**src/rtl/psec6_readout_shifter_if.sv**
```systemverilog
// Bundle for the readout shifter: host-side frame controls, counter bank input
// and the serial readout / status outputs.
interface psec6_readout_shifter_if #(
    parameter int NUM_CH = 8,
    parameter int CNT_W  = 12
);
    logic                      cs;
    logic                      inst_readout;
    logic [2:0]                select_reg;
    logic [NUM_CH*CNT_W-1:0]   ch_data;
    logic                      poci_readout;
    logic                      readout_busy;
    logic                      readout_done;
    logic                      overrun;

    modport master (
        output cs, inst_readout, select_reg, ch_data,
        input  poci_readout, readout_busy, readout_done, overrun
    );

    modport slave (
        input  cs, inst_readout, select_reg, ch_data,
        output poci_readout, readout_busy, readout_done, overrun
    );
endinterface

```
**src/rtl/psec6_readout_shifter.sv**
```systemverilog
// Snapshots the channel counter bank on a readout instruction and shifts it out
// MSB-first behind a 4-bit header. Optional per-word parity: READOUT_PARITY_EN.
module psec6_readout_shifter #(
    parameter int NUM_CH = 8,
    parameter int CNT_W  = 12
) (
    input  logic                     spi_clk,
    input  logic                     rstn,
    psec6_readout_shifter_if.slave   bus
);
    localparam int CH_W   = (NUM_CH > 1) ? $clog2(NUM_CH) : 1;
    localparam int DATA_W = NUM_CH * CNT_W;
`ifdef READOUT_PARITY_EN
    localparam int BIT_W    = $clog2(CNT_W + 1);
    localparam int LAST_BIT = CNT_W;
`else
    localparam int BIT_W    = (CNT_W > 1) ? $clog2(CNT_W) : 1;
    localparam int LAST_BIT = CNT_W - 1;
`endif
    localparam logic [CH_W-1:0]  LAST_CH_V  = CH_W'(NUM_CH - 1);
    localparam logic [BIT_W-1:0] LAST_BIT_V = BIT_W'(LAST_BIT);

    typedef enum logic [1:0] {ST_IDLE, ST_LOAD, ST_SHIFT, ST_DONE} state_t;

    state_t              state_q, state_d;
    logic                sync1_q, sync1_d;
    logic                sync2_q, sync2_d;
    logic                sync3_q, sync3_d;
    logic [DATA_W-1:0]   data_q, data_d;
    logic [3:0]          hdr_q, hdr_d;
    logic [1:0]          hdr_cnt_q, hdr_cnt_d;
    logic [BIT_W-1:0]    bit_cnt_q, bit_cnt_d;
    logic [CH_W-1:0]     ch_cnt_q, ch_cnt_d;
    logic                hdr_phase_q, hdr_phase_d;
    logic                poci_q, poci_d;
    logic                overrun_q, overrun_d;

    logic                req;
    logic                last_bit;
    logic                nxt_hdr_phase;
    logic [1:0]          nxt_hdr_cnt;
    logic [BIT_W-1:0]    nxt_bit;
    logic [CH_W-1:0]     nxt_ch;
    logic [CNT_W-1:0]    nxt_word;
    logic                nxt_data_bit;
    logic                nxt_poci;

    logic [CNT_W-1:0]    word_arr [NUM_CH];

    genvar gi;
    generate
        for (gi = 0; gi < NUM_CH; gi++) begin : g_word
            assign word_arr[gi] = data_q[gi*CNT_W +: CNT_W];
        end
    endgenerate

`ifdef READOUT_PARITY_EN
    logic                word_par [NUM_CH];
    generate
        for (gi = 0; gi < NUM_CH; gi++) begin : g_par
            assign word_par[gi] = ^word_arr[gi];
        end
    endgenerate
`endif

    assign req = sync2_q & ~sync3_q;

    // Counters always describe the bit currently on poci; this works out the
    // position (and value) of the bit that the next advancing edge will show.
    always_comb begin
        nxt_hdr_phase = hdr_phase_q;
        nxt_hdr_cnt   = hdr_cnt_q;
        nxt_bit       = bit_cnt_q;
        nxt_ch        = ch_cnt_q;
        last_bit      = !hdr_phase_q && (ch_cnt_q == LAST_CH_V) && (bit_cnt_q == LAST_BIT_V);
        if (hdr_phase_q) begin
            if (hdr_cnt_q == 2'd3) begin
                nxt_hdr_phase = 1'b0;
                nxt_bit       = '0;
                nxt_ch        = '0;
            end else begin
                nxt_hdr_cnt = hdr_cnt_q + 2'd1;
            end
        end else if (bit_cnt_q == LAST_BIT_V) begin
            nxt_bit = '0;
            nxt_ch  = ch_cnt_q + 1'b1;
        end else begin
            nxt_bit = bit_cnt_q + 1'b1;
        end

        nxt_word     = word_arr[nxt_ch];
        nxt_data_bit = 1'b0;
        for (int j = 0; j < CNT_W; j++) begin
            if (nxt_bit == BIT_W'(CNT_W - 1 - j)) nxt_data_bit = nxt_word[j];
        end
`ifdef READOUT_PARITY_EN
        if (nxt_bit == BIT_W'(CNT_W)) nxt_data_bit = word_par[nxt_ch];
`endif
        nxt_poci = nxt_hdr_phase ? hdr_q[~nxt_hdr_cnt] : nxt_data_bit;
    end

    always_comb begin
        state_d     = state_q;
        sync1_d     = bus.inst_readout;
        sync2_d     = sync1_q;
        sync3_d     = sync2_q;
        data_d      = data_q;
        hdr_d       = hdr_q;
        hdr_cnt_d   = hdr_cnt_q;
        bit_cnt_d   = bit_cnt_q;
        ch_cnt_d    = ch_cnt_q;
        hdr_phase_d = hdr_phase_q;
        poci_d      = poci_q;
        overrun_d   = overrun_q;

        case (state_q)
            ST_IDLE: begin
                poci_d = 1'b0;
                if (req) state_d = ST_LOAD;
            end
            ST_LOAD: begin
                data_d      = bus.ch_data;
                hdr_d       = {1'b1, bus.select_reg};
                hdr_cnt_d   = '0;
                bit_cnt_d   = '0;
                ch_cnt_d    = '0;
                hdr_phase_d = 1'b1;
                // Header MSB is always 1, so bit 0 is ready as SHIFT begins.
                poci_d      = 1'b1;
                overrun_d   = req;
                state_d     = ST_SHIFT;
            end
            ST_SHIFT: begin
                if (req) overrun_d = 1'b1;
                if (!bus.cs) begin
                    if (last_bit) begin
                        poci_d  = 1'b0;
                        state_d = ST_DONE;
                    end else begin
                        hdr_phase_d = nxt_hdr_phase;
                        hdr_cnt_d   = nxt_hdr_cnt;
                        bit_cnt_d   = nxt_bit;
                        ch_cnt_d    = nxt_ch;
                        poci_d      = nxt_poci;
                    end
                end
            end
            ST_DONE: begin
                if (req) overrun_d = 1'b1;
                poci_d  = 1'b0;
                state_d = ST_IDLE;
            end
            default: begin
                poci_d  = 1'b0;
                state_d = ST_IDLE;
            end
        endcase
    end

    always_ff @(posedge spi_clk or negedge rstn) begin
        if (!rstn) begin
            state_q     <= ST_IDLE;
            sync1_q     <= 1'b0;
            sync2_q     <= 1'b0;
            sync3_q     <= 1'b0;
            data_q      <= '0;
            hdr_q       <= '0;
            hdr_cnt_q   <= '0;
            bit_cnt_q   <= '0;
            ch_cnt_q    <= '0;
            hdr_phase_q <= 1'b0;
            poci_q      <= 1'b0;
            overrun_q   <= 1'b0;
        end else begin
            state_q     <= state_d;
            sync1_q     <= sync1_d;
            sync2_q     <= sync2_d;
            sync3_q     <= sync3_d;
            data_q      <= data_d;
            hdr_q       <= hdr_d;
            hdr_cnt_q   <= hdr_cnt_d;
            bit_cnt_q   <= bit_cnt_d;
            ch_cnt_q    <= ch_cnt_d;
            hdr_phase_q <= hdr_phase_d;
            poci_q      <= poci_d;
            overrun_q   <= overrun_d;
        end
    end

    assign bus.poci_readout = poci_q;
    assign bus.readout_busy = (state_q == ST_LOAD) || (state_q == ST_SHIFT);
    assign bus.readout_done = (state_q == ST_DONE);
    assign bus.overrun      = overrun_q;
endmodule

```
**src/flat_wrapper.sv**
```systemverilog
// flat-port wrapper written by rule: the top's interface ports become plain ports
module psec6_readout_shifter_flat 
#(
    parameter int NUM_CH = 8,
    parameter int CNT_W  = 12
)
  (spi_clk, rstn, bus_cs, bus_inst_readout, bus_select_reg, bus_ch_data, bus_poci_readout, bus_readout_busy, bus_readout_done, bus_overrun);
  psec6_readout_shifter_if #(.NUM_CH(NUM_CH), .CNT_W(CNT_W)) bus_i ();
  input  logic spi_clk;
  input  logic rstn;
  input wire logic [$bits(bus_i.cs)-1:0] bus_cs;
  input wire logic [$bits(bus_i.inst_readout)-1:0] bus_inst_readout;
  input wire logic [$bits(bus_i.select_reg)-1:0] bus_select_reg;
  input wire logic [$bits(bus_i.ch_data)-1:0] bus_ch_data;
  output wire logic [$bits(bus_i.poci_readout)-1:0] bus_poci_readout;
  output wire logic [$bits(bus_i.readout_busy)-1:0] bus_readout_busy;
  output wire logic [$bits(bus_i.readout_done)-1:0] bus_readout_done;
  output wire logic [$bits(bus_i.overrun)-1:0] bus_overrun;
  assign bus_i.cs = bus_cs;
  assign bus_i.inst_readout = bus_inst_readout;
  assign bus_i.select_reg = bus_select_reg;
  assign bus_i.ch_data = bus_ch_data;
  assign bus_poci_readout = bus_i.poci_readout;
  assign bus_readout_busy = bus_i.readout_busy;
  assign bus_readout_done = bus_i.readout_done;
  assign bus_overrun = bus_i.overrun;
  psec6_readout_shifter #(.NUM_CH(NUM_CH), .CNT_W(CNT_W)) u_core (.spi_clk(spi_clk), .rstn(rstn), .bus(bus_i));
endmodule
```
**config.mk**
```make
export PLATFORM = asap7
export DESIGN_NAME = psec6_readout_shifter_flat
export DESIGN_NICKNAME = d
export VERILOG_FILES = /design/src/rtl/psec6_readout_shifter_if.sv /design/src/rtl/psec6_readout_shifter.sv /design/src/flat_wrapper.sv
export SDC_FILE = /design/constraint.sdc
export NUM_CORES = 1
export LEC_CHECK = 0
export BUFFER_PORTS_ARGS = -buffer_cell BUFx2_ASAP7_75t_R
export CORE_MARGIN = 1
export CORE_UTILIZATION = 50
export CORNER = BC
export CTS_CLUSTER_DIAMETER = 50
export DETAILED_ROUTE_END_ITERATION = 7
export HOLD_SLACK_MARGIN = 12.0
export PLACE_DENSITY = 0.73
export REMOVE_ABC_BUFFERS = 1
export SETUP_SLACK_MARGIN = 30.0
export SLEW_MARGIN = 40
export SYNTH_ARGS = -nofsm -noshare
export SYNTH_HDL_FRONTEND = slang
export SYNTH_SLANG_ARGS = --single-unit
```
**constraint.sdc**
```tcl
# times in ps, capacitances in fF
create_clock -name spi_clk -period 270 [get_ports spi_clk]
set_input_delay 27 -clock spi_clk [delete_from_list [all_inputs] [get_ports spi_clk]]
set_output_delay 27 -clock spi_clk [all_outputs]
set_load 2 [all_outputs]
```
==> results by group, run 1 <==
Floorplan
  – Io pins: 107
  – # rows: 49
  – Die Area: 240 sq um
  – Core area: 178 sq um
  – Die span in x: 15.5 microns
  – Initial Util: 51.2%
  – Die height: 15.5 microns

Setup path
  – Crit Path Max Fanout: 7
  – Worst r2r src: u_core.hdr_phase_q$_DFFE_PN0P_
  – Setup crit end kind: flop
  – R2R Path End: u_core.bus.poci_readout$_DFFE_PN0P_
  – Cell count of the worst reg-to-reg path: 12
  – Worst Setup Path Type: flop to flop
  – Crit start category: flop
  – Reg2Reg Setup Slack: -26 ps
  – Worst path arrival time: 342 ps
  – Critical Path RT: 315 ps

Placed design
  – Post-DP Area: 109 sq um
  – Post-detail-place hpwl: 1450 microns
  – Place WS: -20.1 ps
  – Global placement routability congestion: 0.583
  – # port buffers: 106

Synthesis
  – Synth cell types: 33
  – Post-synth top area share: 48.3%
  – Ys flop type: DFFASRHQNx1
  – Top cells by area, synth: DFFASRHQNx1 (48%), AO21x1 (12%), NOR2x1 (9.9%), AND2x2 (3.5%), BUFx2 (3.0%)
  – Register area share after synthesis: 48.3%
  – Ys async rst share: 100%
  – Post-synth top area cell: DFFASRHQNx1
  – Synth warn: 1
  – Yosys reg bits: 116
  – Post-Syn Instances: 616
  – Syn Std Cell Area: 91.0 sq um
  – Mean area per synthesized cell: 0.148 sq um

Clock network
  – H-Tree Depth: 4
  – CTS tree: done
  – Clk Latency, worst-skew pair: 62 ps
  – CTS sink cnt: 116
  – Root buffer cell: BUFx4
  – Num CTS Buffers: 17
  – CTS clk-pin slew, worst paths: 11 ps
  – CTS max path bufs: 2

Timing
  – Unrepaired setup endpoints after global routing: true
  – Worst rel slew slack: 63.7%
  – Final min period: 296 ps
  – Final setup vio count: 1
  – Final hold violation count: 0
  – Max Slew Vio Count: 0
  – Layout Skew: 4.37 ps
  – Worst slew pin tran: 116 ps
  – Period Utilization, post-route: 110%
  – Final Hold Slack: 14.5 ps
  – Peak Freq: 3.38 GHz
  – Min setup slack post-route: -26.1 ps

Global routing
  – First-pass GRT wire length: 3590 microns
  – Vias in the first global route: 7,629
  – Largest net degree at the start of global routing: 57
  – Grt total ovfl: 0
  – Tot GR Track Use: 11.5%

Detailed routing
  – Drt total wl: 2610 microns
  – Per-cell routed wire length: 1.92 microns
  – Residual DRC: 0
  – Vias per cell: 6.55
  – Final ANT Viol Nets: 0
  – Iteration-0 DRC count of the detailed router: 178
  – Iteration count of the initial detailed-routing pass: 4
  – Vias: 8,906

Cells and area
  – Post-layout util: 80.4%
  – Final nets: 1,352
  – Ratio of cells with drive above 1 in the final layout: 52.1%
  – Post-route cell area: 143 sq um
  – N_diodes: 0
  – Layout area overhead: 57.2%

Worst hold path
  – HP Class: input port to flop
  – Hold depth: 5
  – Worst Hold End: u_core.data_q[62]$_DFFE_PN0P_
  – Hold Path Origin: bus_ch_data[62]

Flow run
  – Max Cap Viol: 0

Power
  – Power Dens Cells: 27,400 nW/um^2
  – Max VDD drop: 9.37 mV
  – Total power: 3.92 mW
  – P_leak: 78.5 nW

Run status
  – Failing checks: negative setup slack
  – Status: complete, but fails checks
==> area by class of cell <==
class	instances	area (sq um)
Sequential cell	116	44.0
Inverter	20	0.889
Tap cell	98	2.86
Timing Repair Buffer	544	41.9
Multi-Input combinational cell	434	42.7
Clock buffer	26	5.18
Fill cell	742	34.8
Clock inverter	5	0.394
Tie cell	116	5.07
==> per-layer routing <==
layer	wire (microns)	global-route usage, %	share of wire (%)	vias up
M1	-	-	-	3302
M2	845	25.6	32	4803
M3	1400	23.8	54	715
M4	268	2.65	10	86
M5	93	4.08	3.6	0
M6	0	0	0	0
M7	0	0	0	-
==> critical path, cell delays in order (launching register included) <==
cell and delay, ps:
DFFASRHQNx1 50, INVx1 20, OR5x1 38, BUFx3 18, OA21x2 20, BUFx6f 19, BUFx3 16, AOI21x1 8
AO221x1 22, AND4x1 22, OR3x1 12, OR4x1 12, AO221x1 18
==> per-stage QoR <==
| stage | cells | setup TNS, ps |
|---|---|---|
| after floorplan | 686 | -11445 |
| after global placement | 947 | -17.0 |
| after detailed placement | 947 | -20.1 |
| after CTS | 1186 | -17.3 |
| after global routing | 1359 | -28.8 |
| final | 1359 | -26.1 |
==> cells in the mapped netlist (6+ instances only) <==
library cell	n
AO21x1	130
DFFASRHQNx1	116
AO32x1	8
AOI21x1	13
OAI22x1	15
AND4x1	7
INVx1	20
OR3x1	7
AND3x1	13
NAND2x1	29
OA21x2	14
AO221x1	6
BUFx2	37
NOR2x1	103
AND2x2	36
OA211x2	17
AOI211x1	8
==> report_power, final <==
part | internal (mW) | switching [mW] | total, mW
combinational | 1.02 | 0.778 | 1.80
sequential | 1.03 | 0.268 | 1.29
clock | 0.540 | 0.281 | 0.821
total | 2.59 | 1.33 | 3.92
==> cell usage in the layout, fill, tap and decap left out, types with 13 or more instances in the layout <==
cell type    count
BUFx3           62
NAND2x1         29
NOR2x1         102
AND2x2          35
AND3x1          13
DFFASRHQNx1    116
OA211x2         17
INVx1           19
BUFx10          16
BUFx2          462
OA21x2          14
OAI22x1         15
BUFx6f          17
TIEHIx1        116
AO21x1         130
AOI21x1         13
==> worst max-delay path by stage <==
| stage | start | endpoint | slack, ps | cells after the start |
|---|---|---|---|---|
| after floorplan | u_core.state_q[0]$_DFFE_PN0P_ | u_core.bit_cnt_q[2]$_DFFE_PN0P_ | -160 | 5 |
| after global placement | u_core.bit_cnt_q[0]$_DFFE_PN0P_ | u_core.bus.poci_readout$_DFFE_PN0P_ | -17 | 11 |
| after detailed placement | u_core.bit_cnt_q[0]$_DFFE_PN0P_ | u_core.bus.poci_readout$_DFFE_PN0P_ | -20 | 11 |
| after CTS | u_core.hdr_phase_q$_DFFE_PN0P_ | u_core.bus.poci_readout$_DFFE_PN0P_ | -17 | 11 |
| after global routing | u_core.hdr_phase_q$_DFFE_PN0P_ | u_core.bus.poci_readout$_DFFE_PN0P_ | -29 | 12 |
| final | u_core.hdr_phase_q$_DFFE_PN0P_ | u_core.bus.poci_readout$_DFFE_PN0P_ | -26 | 12 |
==> flip-flops by register name, indices dropped and copies added, names as in the netlist <==
register and count:
u_core.ch_cnt_q 3, u_core.hdr_phase_q 1, u_core.sync1_q 1, u_core.data_q 96
u_core.sync3_q 1, u_core.bus.poci_readout 1, u_core.sync2_q 1, u_core.hdr_q 3
u_core.bus.overrun 1, u_core.state_q 2, u_core.hdr_cnt_q 2, u_core.bit_cnt_q 4
==> kinds of logic after synthesis <==
group	synth area share, %
and+or+nand+nor	20.5
DFF	48.3
AOI/OAI and AO/OA	25.8
buffers and inverters	4.98
xor gates and xnor gates	0.352
other	0.0481
==> timing repair <==
| item | CTS | global route |
|---|---|---|
| endpoints found under the hold margin | 138 | 116 |
| gates cloned | 3 | 3 |
| resized for setup | 10 | 16 |
| hold buffers | 200 | 154 |
| pin swaps | 4 | 11 |
| setup buffers | 5 | 16 |
| endpoints found under the setup margin | 2 | 2 |
(Power assumes the default switching activity.)
==> run 2: changes to the inputs <==
--- a/config.mk
+++ b/config.mk
@@ -7,12 +7,12 @@
 export LEC_CHECK = 0
 export BUFFER_PORTS_ARGS = -buffer_cell BUFx2_ASAP7_75t_R
 export CORE_MARGIN = 1
-export CORE_UTILIZATION = 50
+export CORE_UTILIZATION = 45
 export CORNER = BC
 export CTS_CLUSTER_DIAMETER = 50
 export DETAILED_ROUTE_END_ITERATION = 7
 export HOLD_SLACK_MARGIN = 12.0
-export PLACE_DENSITY = 0.73
+export PLACE_DENSITY = 0.66
 export REMOVE_ABC_BUFFERS = 1
 export SETUP_SLACK_MARGIN = 30.0
 export SLEW_MARGIN = 40
==> run 2 against run 1 <==
  * The flow still finishes with violations (negative setup slack)
  * Global-route usage down 1.0 points
  * Sequential cell count unchanged
  * Final cell count shrank 0.96%
  * Sequential power barely moved
  * Core utilization fell by 9.3 points
  * Critical path type unchanged
  * Largest power group unchanged
==> results by group, run 2 (same netlist as run 1, synthesis figures left out) <==
Timing
  – Min setup slack post-route: -22.5 ps (+3.60 ps)
  – Final hold violation count: 0 (unchanged)
  – Layout Skew: 4.76 ps (+0.392 ps)
  – Peak Freq: 3.42 GHz (+1.2%)
  – Max Slew Vio Count: 0 (unchanged)
  – Final min period: 293 ps (-3.60 ps)
  – Final setup vio count: 1 (unchanged)
  – Period Utilization, post-route: 108% (-1.3 points)
  – Worst slew pin tran: 125 ps (+9.27 ps)
  – Worst rel slew slack: 60.9% (-2.9 points)
  – Unrepaired setup endpoints after global routing: true

Global routing
  – Largest net degree at the start of global routing: 41 (-28%)
  – Grt total ovfl: 0 (unchanged)
  – First-pass GRT wire length: 3580 microns (-0.22%)
  – Tot GR Track Use: 10.4% (-1.0 points)
  – Vias in the first global route: 7,454 (-2.3%)

Power
  – Switch share: 34.8% (+0.91 points)
  – P_leak: 75.2 nW (-4.1%)
  – Total power: 3.87 mW (-1.1%)
  – Clock share of power: 20.1% (-0.9 points)
  – Power Dens Cells: 27,400 nW/um^2 (about the same)
  – Max VDD drop: 8.00 mV (-15%)
  – Gate power share: 47.2% (+1.2 points)
  – P_int: 2.53 mW (-2.5%)
  – NetSw: 1.35 mW (+1.5%)
  – Sequential share of power: 32.7% (-0.3 points)

Cells and area
  – Final nets: 1,332 (-1.5%)
  – Biggest register: u_core.data_q
  – N_diodes: 0 (unchanged)
  – Layout Cells excl Fill: 1,346 (-0.96%)
  – Layout area overhead: 55.3%
  – Commonest non-fill, non-tap cell in the layout: BUFx2
  – Most frequent cells in the layout: BUFx2 (461), AO21x1 (130), DFFASRHQNx1 (116), TIEHIx1 (116), NOR2x1 (103)
  – Multi-input gate area: 42.8 sq um (+0.20%)
  – Ratio of cells with drive above 1 in the final layout: 51.1% (-0.97 points)
  – Post-route cell area: 141 sq um (-1.2%)
  – Flip-flop count of the largest register after layout: 96 (unchanged)
  – Register area: 44.0 sq um (unchanged)
  – Fill cells: 926 (+25%)
  – Largest regs: u_core.data_q (96), u_core.bit_cnt_q (4)
  – Post-layout util: 71.2% (-9.3 points)

Clock network
  – CTS sink cnt: 116 (unchanged)
  – Clk Latency, worst-skew pair: 63 ps (about the same)
  – CTS tree: done
  – H-Tree Depth: 4 (unchanged)
  – CTS clk-pin slew, worst paths: 13 ps (+2 ps)
  – CTS max path bufs: 2 (unchanged)
  – Num CTS Buffers: 17 (unchanged)
  – Root buffer cell: BUFx4

Setup path
  – Setup crit end kind: flop
  – Crit start category: flop
  – Worst path arrival time: 347 ps (+6 ps)
  – Critical Path RT: 325 ps (+10 ps)
  – Crit Path Max Fanout: 14 (+7)
  – Worst Setup Path Type: flop to flop

Placed design
  – Post-DP Area: 109 sq um (-0.13%)
  – # port buffers: 106 (unchanged)
  – Global placement routability congestion: 0.583 (about the same)
  – Post-detail-place hpwl: 1440 microns (-0.55%)
  – Dpl cells: 948 (+0.11%)

Detailed routing
  – Iteration count of the initial detailed-routing pass: 4 (unchanged)
  – Drt total wl: 2490 microns (-4.5%)
  – Per-cell routed wire length: 1.85 microns (-3.6%)
  – Vias: 8,564 (-3.8%)
  – Iteration-0 DRC count of the detailed router: 231 (+30%)
  – Vias per cell: 6.36 (-2.9%)
  – Residual DRC: 0 (unchanged)
  – Final ANT Viol Nets: 0 (unchanged)

Floorplan
  – # rows: 52 (+6.1%)
  – Initial Util: 45.8% (-5.3 points)
  – Die height: 16.2 microns (+4.7%)
  – Die Area: 263 sq um (+9.6%)
  – Core area: 199 sq um (+12%)
  – Io pins: 107 (unchanged)
  – Die span in x: 16.2 microns (+4.7%)

Worst hold path
  – HP Class: input port to flop

Run status
  – Failing checks: negative setup slack
  – Status: complete, but fails checks

Flow run
  – Max Cap Viol: 0 (unchanged)
==> run 2: final cells by class <==
type	count	area share, %
clock buffer	21	2.96
clock inverter	11	0.887
inverter	20	0.629
multi-input combinational	435	30.3
sequential	116	31.1
tap	104	2.15
tie	116	3.59
timing repair buffer	523	28.4
==> run 2: stage by stage <==
| stage | TNS, ps | hold slack, ps | worst slack (ps) |
|---|---|---|---|
| 4_1_cts | -18.2 | -23.1 | -18.2 |
| 3_3_place_gp | -21.6 | 28.2 | -21.6 |
| 2_1_floorplan | -11445 | 10.1 | -160 |
| 6_report | -22.5 | 13.1 | -22.5 |
| 3_5_place_dp | -25.2 | 28.2 | -25.2 |
| 5_1_grt | -27.8 | 12.2 | -27.8 |
==> run 2: path summary, 6_finish.rpt <==
kind	end	slack (ps)	cells after the start	from
worst min-delay path	u_core.data_q[95]$_DFFE_PN0P_	13	5	bus_ch_data[95]
worst max-delay path	u_core.bus.poci_readout$_DFFE_PN0P_	-23	10	u_core.bit_cnt_q[1]$_DFFE_PN0P_
max in group asynchronous	u_core.data_q[38]$_DFFE_PN0P_	195	5	rstn
worst min register to register	u_core.sync2_q$_DFF_PN0_	33	1	u_core.sync1_q$_DFF_PN0_
worst max register to register	u_core.bus.poci_readout$_DFFE_PN0P_	-23	10	u_core.bit_cnt_q[1]$_DFFE_PN0P_
min in group asynchronous	u_core.data_q[6]$_DFFE_PN0P_	22	5	rstn
==> run 2: layer usage <==
layer	GRT usage (%)	up-vias	routed length (microns)
M6	0	0	0
M3	21.2	619	1310
M7	0	-	0
M1	-	3264	-
M2	23.5	4588	828
M4	3.62	93	265
M5	2.84	0	79
==> run 2: power by group through the flow <==
stage / clock, mW / sequential [mW] / combinational, mW
3_3_place_gp: 0 / 1.27 / 1.31
3_5_place_dp: 0 / 1.27 / 1.32
4_1_cts: 0.781 / 1.26 / 1.62
6_report: 0.779 / 1.27 / 1.83
5_1_grt: 0.802 / 1.28 / 1.90
2_1_floorplan: 0 / 1.26 / 1.14
==> run 2: timing repair <==
action	CTS	global route
hold buffers	200	155
gates cloned	4	0
setup buffers	4	3
endpoints found under the setup margin	2	2
pin swaps	8	2
gates resized for setup	10	2
endpoints found under the hold margin	139	111
==> run 2: critical path: stages (launching register included) <==
cell and delay, ps:
DFFASRHQNx1 45, OR2x6 24, OR5x1 38, OAI21x1 18
BUFx10 26, AND2x2 19, OAI22x1 9, AO33x2 30
OR3x1 21, OR4x1 27, AO221x1 21
